===== config.mk =====
export PLATFORM = asap7
export DESIGN_NAME = outer1bits_expand
export DESIGN_NICKNAME = d
export VERILOG_FILES = /design/src/rtl/outer1bits_expand.sv
export SDC_FILE = /design/constraint.sdc
export NUM_CORES = 1
export LEC_CHECK = 0
export BUFFER_PORTS_ARGS = -buffer_cell BUFx4_ASAP7_75t_R
export CAP_MARGIN = 15
export CELL_PAD_IN_SITES_DETAIL_PLACEMENT = 0
export CELL_PAD_IN_SITES_GLOBAL_PLACEMENT = 2
export CORE_ASPECT_RATIO = 2
export CORE_MARGIN = 1
export CORE_UTILIZATION = 33
export CORNER = BC
export CTS_CLUSTER_DIAMETER = 15
export CTS_CLUSTER_SIZE = 20
export DETAILED_ROUTE_END_ITERATION = 10
export PLACE_DENSITY_LB_ADDON = 0.08
export SYNTH_ARGS = -nofsm -noshare
export SYNTH_HDL_FRONTEND = slang
export SYNTH_SLANG_ARGS = --single-unit

===== constraint.sdc =====
# times in ps, capacitances in fF
create_clock -name clk_i -period 485 [get_ports clk_i]
set_input_delay 48.5 -clock clk_i [delete_from_list [all_inputs] [get_ports clk_i]]
set_output_delay 48.5 -clock clk_i [all_outputs]
set_load 0.5 [all_outputs]

===== src/rtl/outer1bits_expand.sv =====
// Bit-serial fill-mask rebuilder: turns one-hot left/right edge markers back into
// the contiguous run of ones between them. OUTER1BITS_EXPAND_BACKPRESSURE_EN adds data_ready_i.
module outer1bits_expand #(
    parameter int WIDTH = 4
) (
    input  logic             clk_i,
    input  logic             rst_i,
    input  logic             data_val_i,
    input  logic [WIDTH-1:0] data_left_i,
    input  logic [WIDTH-1:0] data_right_i,
`ifdef OUTER1BITS_EXPAND_BACKPRESSURE_EN
    input  logic             data_ready_i,
`endif
    output logic             data_ready_o,
    output logic             data_val_o,
    output logic [WIDTH-1:0] data_o,
    output logic             error_o
);

    localparam int IDX_W = (WIDTH > 1) ? $clog2(WIDTH) : 1;

    typedef enum logic [1:0] {
        IDLE,
        SCAN,
        DONE
    } state_t;

    state_t           state_q, state_d;
    logic [IDX_W-1:0] idx_q, idx_d;
    logic             inside_q, inside_d;
    logic [WIDTH-1:0] left_q, left_d;
    logic [WIDTH-1:0] right_q, right_d;
    logic [WIDTH-1:0] mask_q, mask_d;
    logic             err_q, err_d;
    logic [WIDTH-1:0] data_q, data_d;
    logic             err_out_q, err_out_d;
    logic             inside_next;
    logic             word_ok;

    function automatic logic is_onehot(input logic [WIDTH-1:0] v);
        return (v != '0) && ((v & (v - WIDTH'(1))) == '0);
    endfunction

    assign word_ok = is_onehot(data_left_i) && is_onehot(data_right_i)
                     && (data_left_i >= data_right_i);

    always_comb begin
        state_d     = state_q;
        idx_d       = idx_q;
        inside_d    = inside_q;
        left_d      = left_q;
        right_d     = right_q;
        mask_d      = mask_q;
        err_d       = err_q;
        data_d      = data_q;
        err_out_d   = err_out_q;
        inside_next = inside_q | left_q[idx_q];

        case (state_q)
            IDLE: begin
                if (data_val_i) begin
                    state_d  = SCAN;
                    inside_d = 1'b0;
                    mask_d   = '0;
                    if (word_ok) begin
                        left_d  = data_left_i;
                        right_d = data_right_i;
                        idx_d   = IDX_W'(WIDTH - 1);
                        err_d   = 1'b0;
                    end else begin
                        // Zero/malformed words run a single blank scan step at bit 0,
                        // which yields an all-zero mask one edge later.
                        left_d  = '0;
                        right_d = '0;
                        idx_d   = '0;
                        err_d   = (data_left_i != '0) || (data_right_i != '0);
                    end
                end
            end
            SCAN: begin
                mask_d[idx_q] = inside_next;
                inside_d      = inside_next & ~right_q[idx_q];
                if (idx_q == '0) begin
                    state_d   = DONE;
                    data_d    = mask_d;
                    err_out_d = err_q;
                end else begin
                    idx_d = idx_q - 1'b1;
                end
            end
            DONE: begin
`ifdef OUTER1BITS_EXPAND_BACKPRESSURE_EN
                if (data_ready_i) begin
                    state_d = IDLE;
                end
`else
                state_d = IDLE;
`endif
            end
            default: state_d = IDLE;
        endcase
    end

    always_ff @(posedge clk_i or posedge rst_i) begin
        if (rst_i) begin
            state_q   <= IDLE;
            idx_q     <= '0;
            inside_q  <= 1'b0;
            left_q    <= '0;
            right_q   <= '0;
            mask_q    <= '0;
            err_q     <= 1'b0;
            data_q    <= '0;
            err_out_q <= 1'b0;
        end else begin
            state_q   <= state_d;
            idx_q     <= idx_d;
            inside_q  <= inside_d;
            left_q    <= left_d;
            right_q   <= right_d;
            mask_q    <= mask_d;
            err_q     <= err_d;
            data_q    <= data_d;
            err_out_q <= err_out_d;
        end
    end

    assign data_ready_o = (state_q == IDLE);
    assign data_val_o   = (state_q == DONE);
    assign data_o       = data_q;
    assign error_o      = err_out_q;

endmodule


* Word level (Yosys, flattened, before mapping)
Cells that the tools add are included.
** Storage, ports and cells
- Register bits :: 23
- Bits in latches :: 0
- Memory bits (writable) :: 0
- Bits in read-only memories :: 0
- Bits of input ports :: 11
- Output and inout bits :: 7
- Word-level logic and storage cells :: 64
- Memories :: 0
** Operators by class
- Add/sub/neg operators :: 3
- Multipliers :: 0
- Divide/modulo/power cells :: 0
- $lt $le $gt $ge :: 3
- Eq/ne operators :: 5
- Shifts and indexed selects :: 0
- Muxes and demuxes :: 21
- Bitwise logic cells :: 5
- Reductions and logical operators :: 18
** Operators with widths (count)
- 4-bit two-way mux :: 3
- 2-bit two-way mux :: 5
- 4-bit AND :: 2
- 4-bit zero test :: 2
- 2-bit case mux with 2 select lines :: 2
- 4-bit case mux with 2 select lines :: 1
- 2-bit AND reduction :: 4
- 4-bit nonzero test :: 2
- 4-bit by 1-bit subtractor with 4-bit output (second input constant) :: 2
- 2-bit != test (second input constant) :: 3
- 1-bit logical AND :: 5
- 1-bit two-way mux :: 5
- 1-bit binary-select mux with 2-bit select :: 2
- 4-bit bitwise mux :: 1
- 4-bit greater-or-equal comparator :: 1
- 2-bit zero test :: 2
- 2-bit by 3-bit < comparator with 1-bit output (second input constant) :: 1
- 3-bit AND reduction :: 1
- 1-bit demux with 2-bit select :: 1
- 2-bit by 1-bit equality test with 1-bit output (second input constant) :: 1
- 2-bit equality test (second input constant) :: 1
- 2-bit by 1-bit greater-or-equal comparator with 1-bit output (second input constant) :: 1
- 1-bit case mux with 2 select lines :: 1
- 2-bit nonzero test :: 1
- 5 further kinds :: 5

* Logic depth before layout (Yosys ltp)
Gate-level depths: netlist of run 1.
- Word-level depth :: 9
- Gate-level depth with buffers :: 7
- Gate-level depth less buffers :: 5

* Worst setup path before layout of run 1
OpenSTA, ideal clock, no wires.
- Path type :: in2reg
- Start point :: in data_left_i[2]
- End point :: reg left_q[0]
- Setup time :: 15.6 ps
- Arrival time :: 159.9 ps
- Required time :: 469.4 ps
- Path slack :: 309.4 ps
- Stages :: 7
- Path buffers :: 2
- Cells stage by stage :: BUFx4f OR4x2 AOI22x1 OR3x1 OR3x2 BUFx12f OAI22x1
** On the way
- Word-level cells in the longest chain between the ends :: 7
** RTL lines
- from (decl) :: RTL line 9 : input logic [WIDTH-1:0] data_left_i,
- 4-bit by 1-bit subtractor with 4-bit output :: RTL line 41 : return (v != '0) && ((v & (v - WIDTH'(1))) == '0);
- 4-bit AND :: RTL line 41
- 4-bit zero test :: RTL line 41
- 1-bit logical AND :: RTL line 41
- 1-bit logical AND :: RTL line 44 : assign word_ok = is_onehot(data_left_i) && is_onehot(data_right_i)
- 1-bit logical AND (*) :: RTL line 45 : && (data_left_i >= data_right_i);
- 4-bit two-way mux (*) :: RTL line 65 : if (word_ok) begin
- to (signal assigned) :: RTL line 119 : left_q <= left_d;
- to (decl) :: RTL line 31 : logic [WIDTH-1:0] left_q, left_d;
Mark *: on every way between the ends. The rest lies on a longest branch, timed or not.
A chain may end at the register's enable or synchronous reset.

* Worst setup path after layout of run 1
- Start point :: reg state_q[0]
- End point :: reg idx_q[1]
** On the way
- Word-level cells in the longest chain between the ends :: 3
** RTL lines
- from (decl) :: RTL line 28 : state_t state_q, state_d;
- from (signal assigned) :: RTL line 116 : state_q <= state_d;
- 2-bit by 1-bit equality test with 1-bit output or 2-bit zero test (tied branches) :: RTL line 59 : case (state_q)
- 2-bit != test (no source line) or 2-bit nonzero test (tied branches)
- 3-bit AND reduction (no source line)
- to (signal assigned) :: RTL line 117 : idx_q <= idx_d;
- to (decl) :: RTL line 29 : logic [IDX_W-1:0] idx_q, idx_d;
Several ways; a longest one is shown, not always the timed one.

==> results of run 1 <==
-- flip-flops by register name, summed over array words and instances (netlist names) --
register  count
data_o        4
err_q         1
error_o       1
idx_q         2
inside_q      1
left_q        4
mask_q        3
right_q       4
state_q       2
-- critical path, delay by kind of cell, from the launching register on --
family                 cells  cell delay (ps)
AND/OR/NAND/NOR            1               86
flip-flops                 1               58
AO/OA/AOI/OAI              2               39
buffers and inverters      1               18
-- path summary, 6_finish.rpt --
| kind | startpoint | to | cells past startpoint |
|---|---|---|---|
| max reg2reg | state_q[0] | idx_q[1] | 4 |
| min reg2reg | right_q[2] | right_q[2] | 1 |
| min | data_right_i[3] | right_q[3] | 3 |
| max | state_q[0] | idx_q[1] | 4 |
| max in group asynchronous | rst_i | err_q | 2 |
| min in group asynchronous | rst_i | data_o[0] | 2 |
-- metal layers --
| layer | vias up | routed length [um] |
|---|---|---|
| M7 | - | 0 |
| M6 | 0 | 0 |
| M5 | 0 | 12 |
| M4 | 16 | 14 |
| M3 | 38 | 186 |
| M2 | 711 | 127 |
| M1 | 493 | - |
-- cell usage in the layout, fill, tap and decap left out, types with 3 or more instances in the layout --
cell,count
INVx1,24
OAI22x1,8
AOI21x1,3
NAND2x1,13
AO32x1,5
AND2x2,6
OR3x1,4
DFFASRHQNx1,22
OA21x2,11
OR2x2,5
BUFx4,17
TIEHIx1,22
AO21x1,8
BUFx2,3
-- where the power goes --
group	switching (mW)	internal [mW]
Combinational	0.0773	0.0922
Clock	0.0208	0.0177
Sequential	0.0229	0.0916
Total	0.121	0.201
-- cells by family after synthesis --
group,after synthesis
AO/OA/AOI/OAI,42
adder cells (fa/ha/maj),2
buffers and inverters,33
flip-flops,22
other,1
AND/OR/NAND/NOR,34
-- area by class of cell --
cell class / instances / share of cell area, %
Sequential cell: 22 / 36.3
Multi-Input combinational cell: 78 / 35.6
Tap cell: 78 / 9.89
Timing Repair Buffer: 17 / 7.55
Inverter: 25 / 4.82
Tie cell: 22 / 4.19
Clock buffer: 4 / 1.71
==> metrics.md, run 1 <==
| Metric | Value |
|---|---|
| Outcome | `complete, no violations` |
| Synth area leader | `DFFASRHQNx1` |
| Area taken by flip-flops and latches | `8.34 um2` |
| I/O pins | `18` |
| Sink Count | `22` |
| Top cells by instance count after synthesis | `INVx1, DFFASRHQNx1, NAND2x1` |
| GR Layer Usage M3 | `10.3%` |
| DP Cell Count | `242` |
| Library cell contributing the largest single delay on the critical path | `AND3x1` |
| Floorplan core area | `55.2 um2` |
| Die outline width | `7.32 um` |
| Synthesized area | `18.6 um2` |
| Setup Slack @ Placement | `261 ps` |
| Cell Area, Placed | `22.6 um2` |
| Wire length of the first global-routing pass | `578 um` |
| CP endpoint kind | `flop` |
| Max-slew violation count | `0` |
| Global-route track usage on M4 | `0.985%` |
| Setup Viol. Count Final | `0` |
| Maximum fanout along the worst path | `21` |
| Initial core utilization | `33.8%` |
| Minimum hold slack | `33.2 ps` |
| Number of diodes added for antenna fixing | `0` |
| Post-Route Utilization | `41.7%` |
| Multi-input combinational cell area | `8.18 um2` |
| CP Launch Type | `flop` |
| Pwr dens | `14000 mW/mm2` |
| Global-route track usage on M2 | `10.5%` |
| Total Routing Usage GR | `4.90%` |
| Total Die Area | `92.4 um2` |
| Standby leakage power | `10.1 nW` |
| Number of maximum-capacitance violations | `0` |
| Net count, final | `180` |
| Number of different library cells in the post-synthesis netlist | `28` |
| Chain of cells forming the critical path | `AND3x1, INVx1, AO32x1, AOI21x1` |
| Mean cell area of the mapped netlist | `0.139 um2` |
| Crit-path max cell delay | `86 ps` |
| Grt total ovfl | `0` |
| FF-to-FF setup slack | `270 ps` |
| Number of nets with antenna violations after detailed routing | `0` |
| Vias per inst | `5.11` |
| Period utilization | `44.3%` |
| Final routed wire length divided by cell count | `1.39 um` |
| Cts repair resizes | `0` |
| Post-CTS Setup Repair Bufs | `0` |
| Overall Power | `0.322 mW` |
| Via count of the routed design | `1258` |
| Part of the Yosys area used for sequential elements | `44.7%` |
| Worst Path Required | `508 ps` |
| Remaining design rule violation count | `0` |
| Number of endpoints with negative hold slack in the final report | `0` |
| Vias in the first global route | `1284` |
| Data arrival time at the worst-slack endpoint | `238 ps` |
| Share of the synthesized area in the top cell type | `44.7%` |
| Floorplan row count | `39` |
| Unrepaired setup endpoints after global routing | `false` |
| Clock buffer depth | `2` |
| Seq cells post-synth | `22` |
| Clock latency at the later pin of the worst-skew pair | `35 ps` |
| Fill cell count | `321` |
| Ratio of cells with drive above 1 in the final layout | `31.0%` |
| Minimum clock period after layout | `215 ps` |
| Largest net degree at the start of global routing | `23` |
| Finished Cell Area | `23.0 um2` |
| Number of warnings printed during yosys synthesis | `1` |
| Setup Skew | `2.68 ps` |
| RD Place Congestion | `0.484` |
| Xor and xnor area share after synthesis | `0%` |
| Proportion of synthesized flip-flops having asynchronous set or reset | `100%` |
| Cell with the most instances after synthesis | `INVx1` |
| Count of non-filler cells in the finished layout | `246` |
| Layer with the highest usage after global routing | `M2` |
| Largest family of logic cells by synthesized area | `compound AO/OA/AOI/OAI gates` |
| Transition at the pin with the smallest max-transition slack | `171 ps` |
| Clk slew on worst S/H paths | `26 ps` |
| Number of buffers inserted by hold repair at cts | `0` |
| Cell count after synthesis | `134` |
| Dominant register cell in the synthesized netlist | `DFFASRHQNx1` |
| Top achievable clock speed | `4660 MHz` |
| Syn-to-layout area delta | `23.3%` |
| Root cell of the clock tree | `BUFx2` |
| Post-synthesis simple-gate area fraction | `16.3%` |
| Die Y | `12.6 um` |
| Total iterations of the first detailed-routing run | `2` |
| Final worst setup slack | `270 ps` |
| Area fraction in compound gates after synthesis | `26.1%` |
| Estimated wirelength of the detail-placed design | `254 um` |
| PortBufs | `17` |
| Path type of the worst min-delay path | `input port to flop` |
| Final wirelength | `341 um` |
| Number of buffers created by CTS | `3` |
| Adder-cell share of the synthesized area | `1.41%` |
| Remaining max-slew budget at the tightest pin | `46.7%` |
| Post-Route Setup TNS | `0 ps` |
| Category of the critical setup timing path | `flop to flop` |
| Detailed Route Iter0 Violations | `43` |
| Most area-consuming cells after synthesis | `DFFASRHQNx1, OAI22x1, NAND2x1, OA21x2, INVx1` |
| Number of H-tree levels | `1` |
| Worst VDD drop | `5.72 mV` |
| TritonCTS clock tree | `done` |
Power figures use the tool's default switching activity.
==> run 2, diff against run 1 <==
==> constraint.sdc (replaced) <==
# times in ps, capacitances in fF
create_clock -name clk_i -period 186 [get_ports clk_i]
set_input_delay 18.6 -clock clk_i [delete_from_list [all_inputs] [get_ports clk_i]]
set_output_delay 18.6 -clock clk_i [all_outputs]
set_load 0.5 [all_outputs]
==> metrics.md, run 2 (synthesized netlist as in run 1, its figures left out) <==
| Metric | Value |
|---|---|
| Number of endpoints with negative hold slack in the final report | `0` |
| Total Routing Usage GR | `4.76%` |
| Estimated wirelength of the detail-placed design | `266 um` |
| Critical path's top delay family | `flip-flops` |
| Top achievable clock speed | `5700 MHz` |
| Path type of the worst min-delay path | `input port to flop` |
| Setup Viol. Count Final | `0` |
| M3 layer wire length in the routed design | `185 um` |
| Chain of cells forming the critical path | `INVx1, OA211x2, OR3x1, AND2x2, AO32x1` |
| Crit-path max cell delay | `62 ps` |
| Worst Path Required | `218 ps` |
| CP Launch Type | `flop` |
| Standby leakage power | `10.4 nW` |
| Sink of the worst hold path | `right_q[3]` |
| Total routed wire length on the M2 layer | `126 um` |
| Amount of wire on M4 after detailed routing | `13 um` |
| Syn-to-layout area delta | `25.2%` |
| FF-to-FF setup slack | `11 ps` |
| I/O pins | `18` |
| Data arrival time at the worst-slack endpoint | `207 ps` |
| Floorplan core area | `55.2 um2` |
| Worst VDD drop | `12.7 mV` |
| Detailed Route Iter0 Violations | `24` |
| Root cell of the clock tree | `BUFx2` |
| Worst Path Buf+Inv | `1` |
| Number of buffers inserted by hold repair at cts | `0` |
| Vias per inst | `5.20` |
| PortBufs | `17` |
| Cell count of the worst reg-to-reg path | `5` |
| Number of diodes added for antenna fixing | `0` |
| Fill cell count | `308` |
| Largest net degree at the start of global routing | `23` |
| Number of buffers created by CTS | `3` |
| Hold wc startpoint | `data_right_i[3]` |
| Cts repair resizes | `0` |
| Ratio of cells with drive above 1 in the final layout | `32.6%` |
| Reg-to-reg critical path endpoint | `mask_q[2]` |
| Setup Slack @ Placement | `12.2 ps` |
| Minimum clock period after layout | `175 ps` |
| Worst flop-to-flop path startpoint | `idx_q[0]` |
| RD Place Congestion | `0.490` |
| CP endpoint kind | `flop` |
| Pwr dens | `36600 mW/mm2` |
| Post-Route Setup TNS | `0 ps` |
| Sink Count | `22` |
| TritonCTS clock tree | `done` |
| Outcome | `complete, no violations` |
| Number of stages on the worst hold path | `3` |
| Number of nets with antenna violations after detailed routing | `0` |
| Most frequent cells in the layout | `INVx1, DFFASRHQNx1, TIEHIx1` |
| Floorplan row count | `39` |
| Setup Skew | `3.28 ps` |
| Minimum hold slack | `2.45 ps` |
| Most common library cell in the layout ignoring fill and taps | `INVx1` |
| Die outline width | `7.32 um` |
| Period utilization | `94.2%` |
| Library cell contributing the largest single delay on the critical path | `DFFASRHQNx1` |
| Number of H-tree levels | `1` |
| Total Die Area | `92.4 um2` |
| Clock latency at the later pin of the worst-skew pair | `35 ps` |
| Start point of the critical path | `idx_q[0]` |
| Remaining design rule violation count | `0` |
| Clock buffer depth | `2` |
| Final routed wire length divided by cell count | `1.36 um` |
| Max-slew violation count | `0` |
| Total iterations of the first detailed-routing run | `2` |
| Initial core utilization | `33.8%` |
| Maximum fanout along the worst path | `6` |
| Net count, final | `184` |
| Vias in the first global route | `1255` |
| Final wirelength | `340 um` |
| Remaining max-slew budget at the tightest pin | `57.9%` |
| Transition at the pin with the smallest max-transition slack | `135 ps` |
| Unrepaired setup endpoints after global routing | `false` |
| Post-CTS Setup Repair Bufs | `0` |
| Final worst setup slack | `10.7 ps` |
| Clk slew on worst S/H paths | `28 ps` |
| Wire length of the first global-routing pass | `557 um` |
| Via count of the routed design | `1300` |
| Die Y | `12.6 um` |
| Number of maximum-capacitance violations | `0` |
| Category of the critical setup timing path | `flop to flop` |
| Grt total ovfl | `0` |
run 2: layout make-up:
| cell class | instances | area (um2) | area share [%] |
|---|---|---|---|
| Clock buffer | 4 | 0.394 | 1.69 |
| Inverter | 25 | 1.11 | 4.75 |
| Multi-Input combinational cell | 78 | 8.18 | 35.0 |
| Sequential cell | 22 | 8.34 | 35.7 |
| Tap cell | 78 | 2.27 | 9.74 |
| Tie cell | 22 | 0.962 | 4.12 |
| Timing Repair Buffer | 21 | 2.08 | 8.93 |
run 2: per-stage QoR:
step	utilization [%]	cells	area, um2	power, mW
global placement	41.6	246	22.9	0.764
global route	42.3	250	23.3	0.892
finish	42.3	250	23.3	0.855
CTS	42.3	250	23.3	0.863
floorplan	-	155	19.6	0.658
detailed placement	41.6	246	22.9	0.763
run 2: how the worst max path moves through the flow:
stage,cells past startpoint,end
after detailed placement,6,left_q[1]
after CTS,5,mask_q[2]
after global placement,6,left_q[0]
after floorplan,5,mask_q[2]
after global routing,5,mask_q[2]
final,5,mask_q[2]
run 2: tightest hold or removal path: stages:
cell	delay, ps
BUFx4	17
NAND2x1	10
OAI22x1	7
run 2: metal layers:
metal	part of all wire (%)	GRT usage [%]
M6	0	0
M2	37	9.95
M7	0	0
M5	4.1	2.14
M4	3.8	0.844
M3	54	10.1
run 2: power breakdown:
part | leakage [nW] | switching (mW) | total [mW] | internal (mW)
clock network | 0.283 | 0.0537 | 0.0999 | 0.0462
registers | 2.39 | 0.0518 | 0.291 | 0.239
logic | 7.73 | 0.214 | 0.465 | 0.251
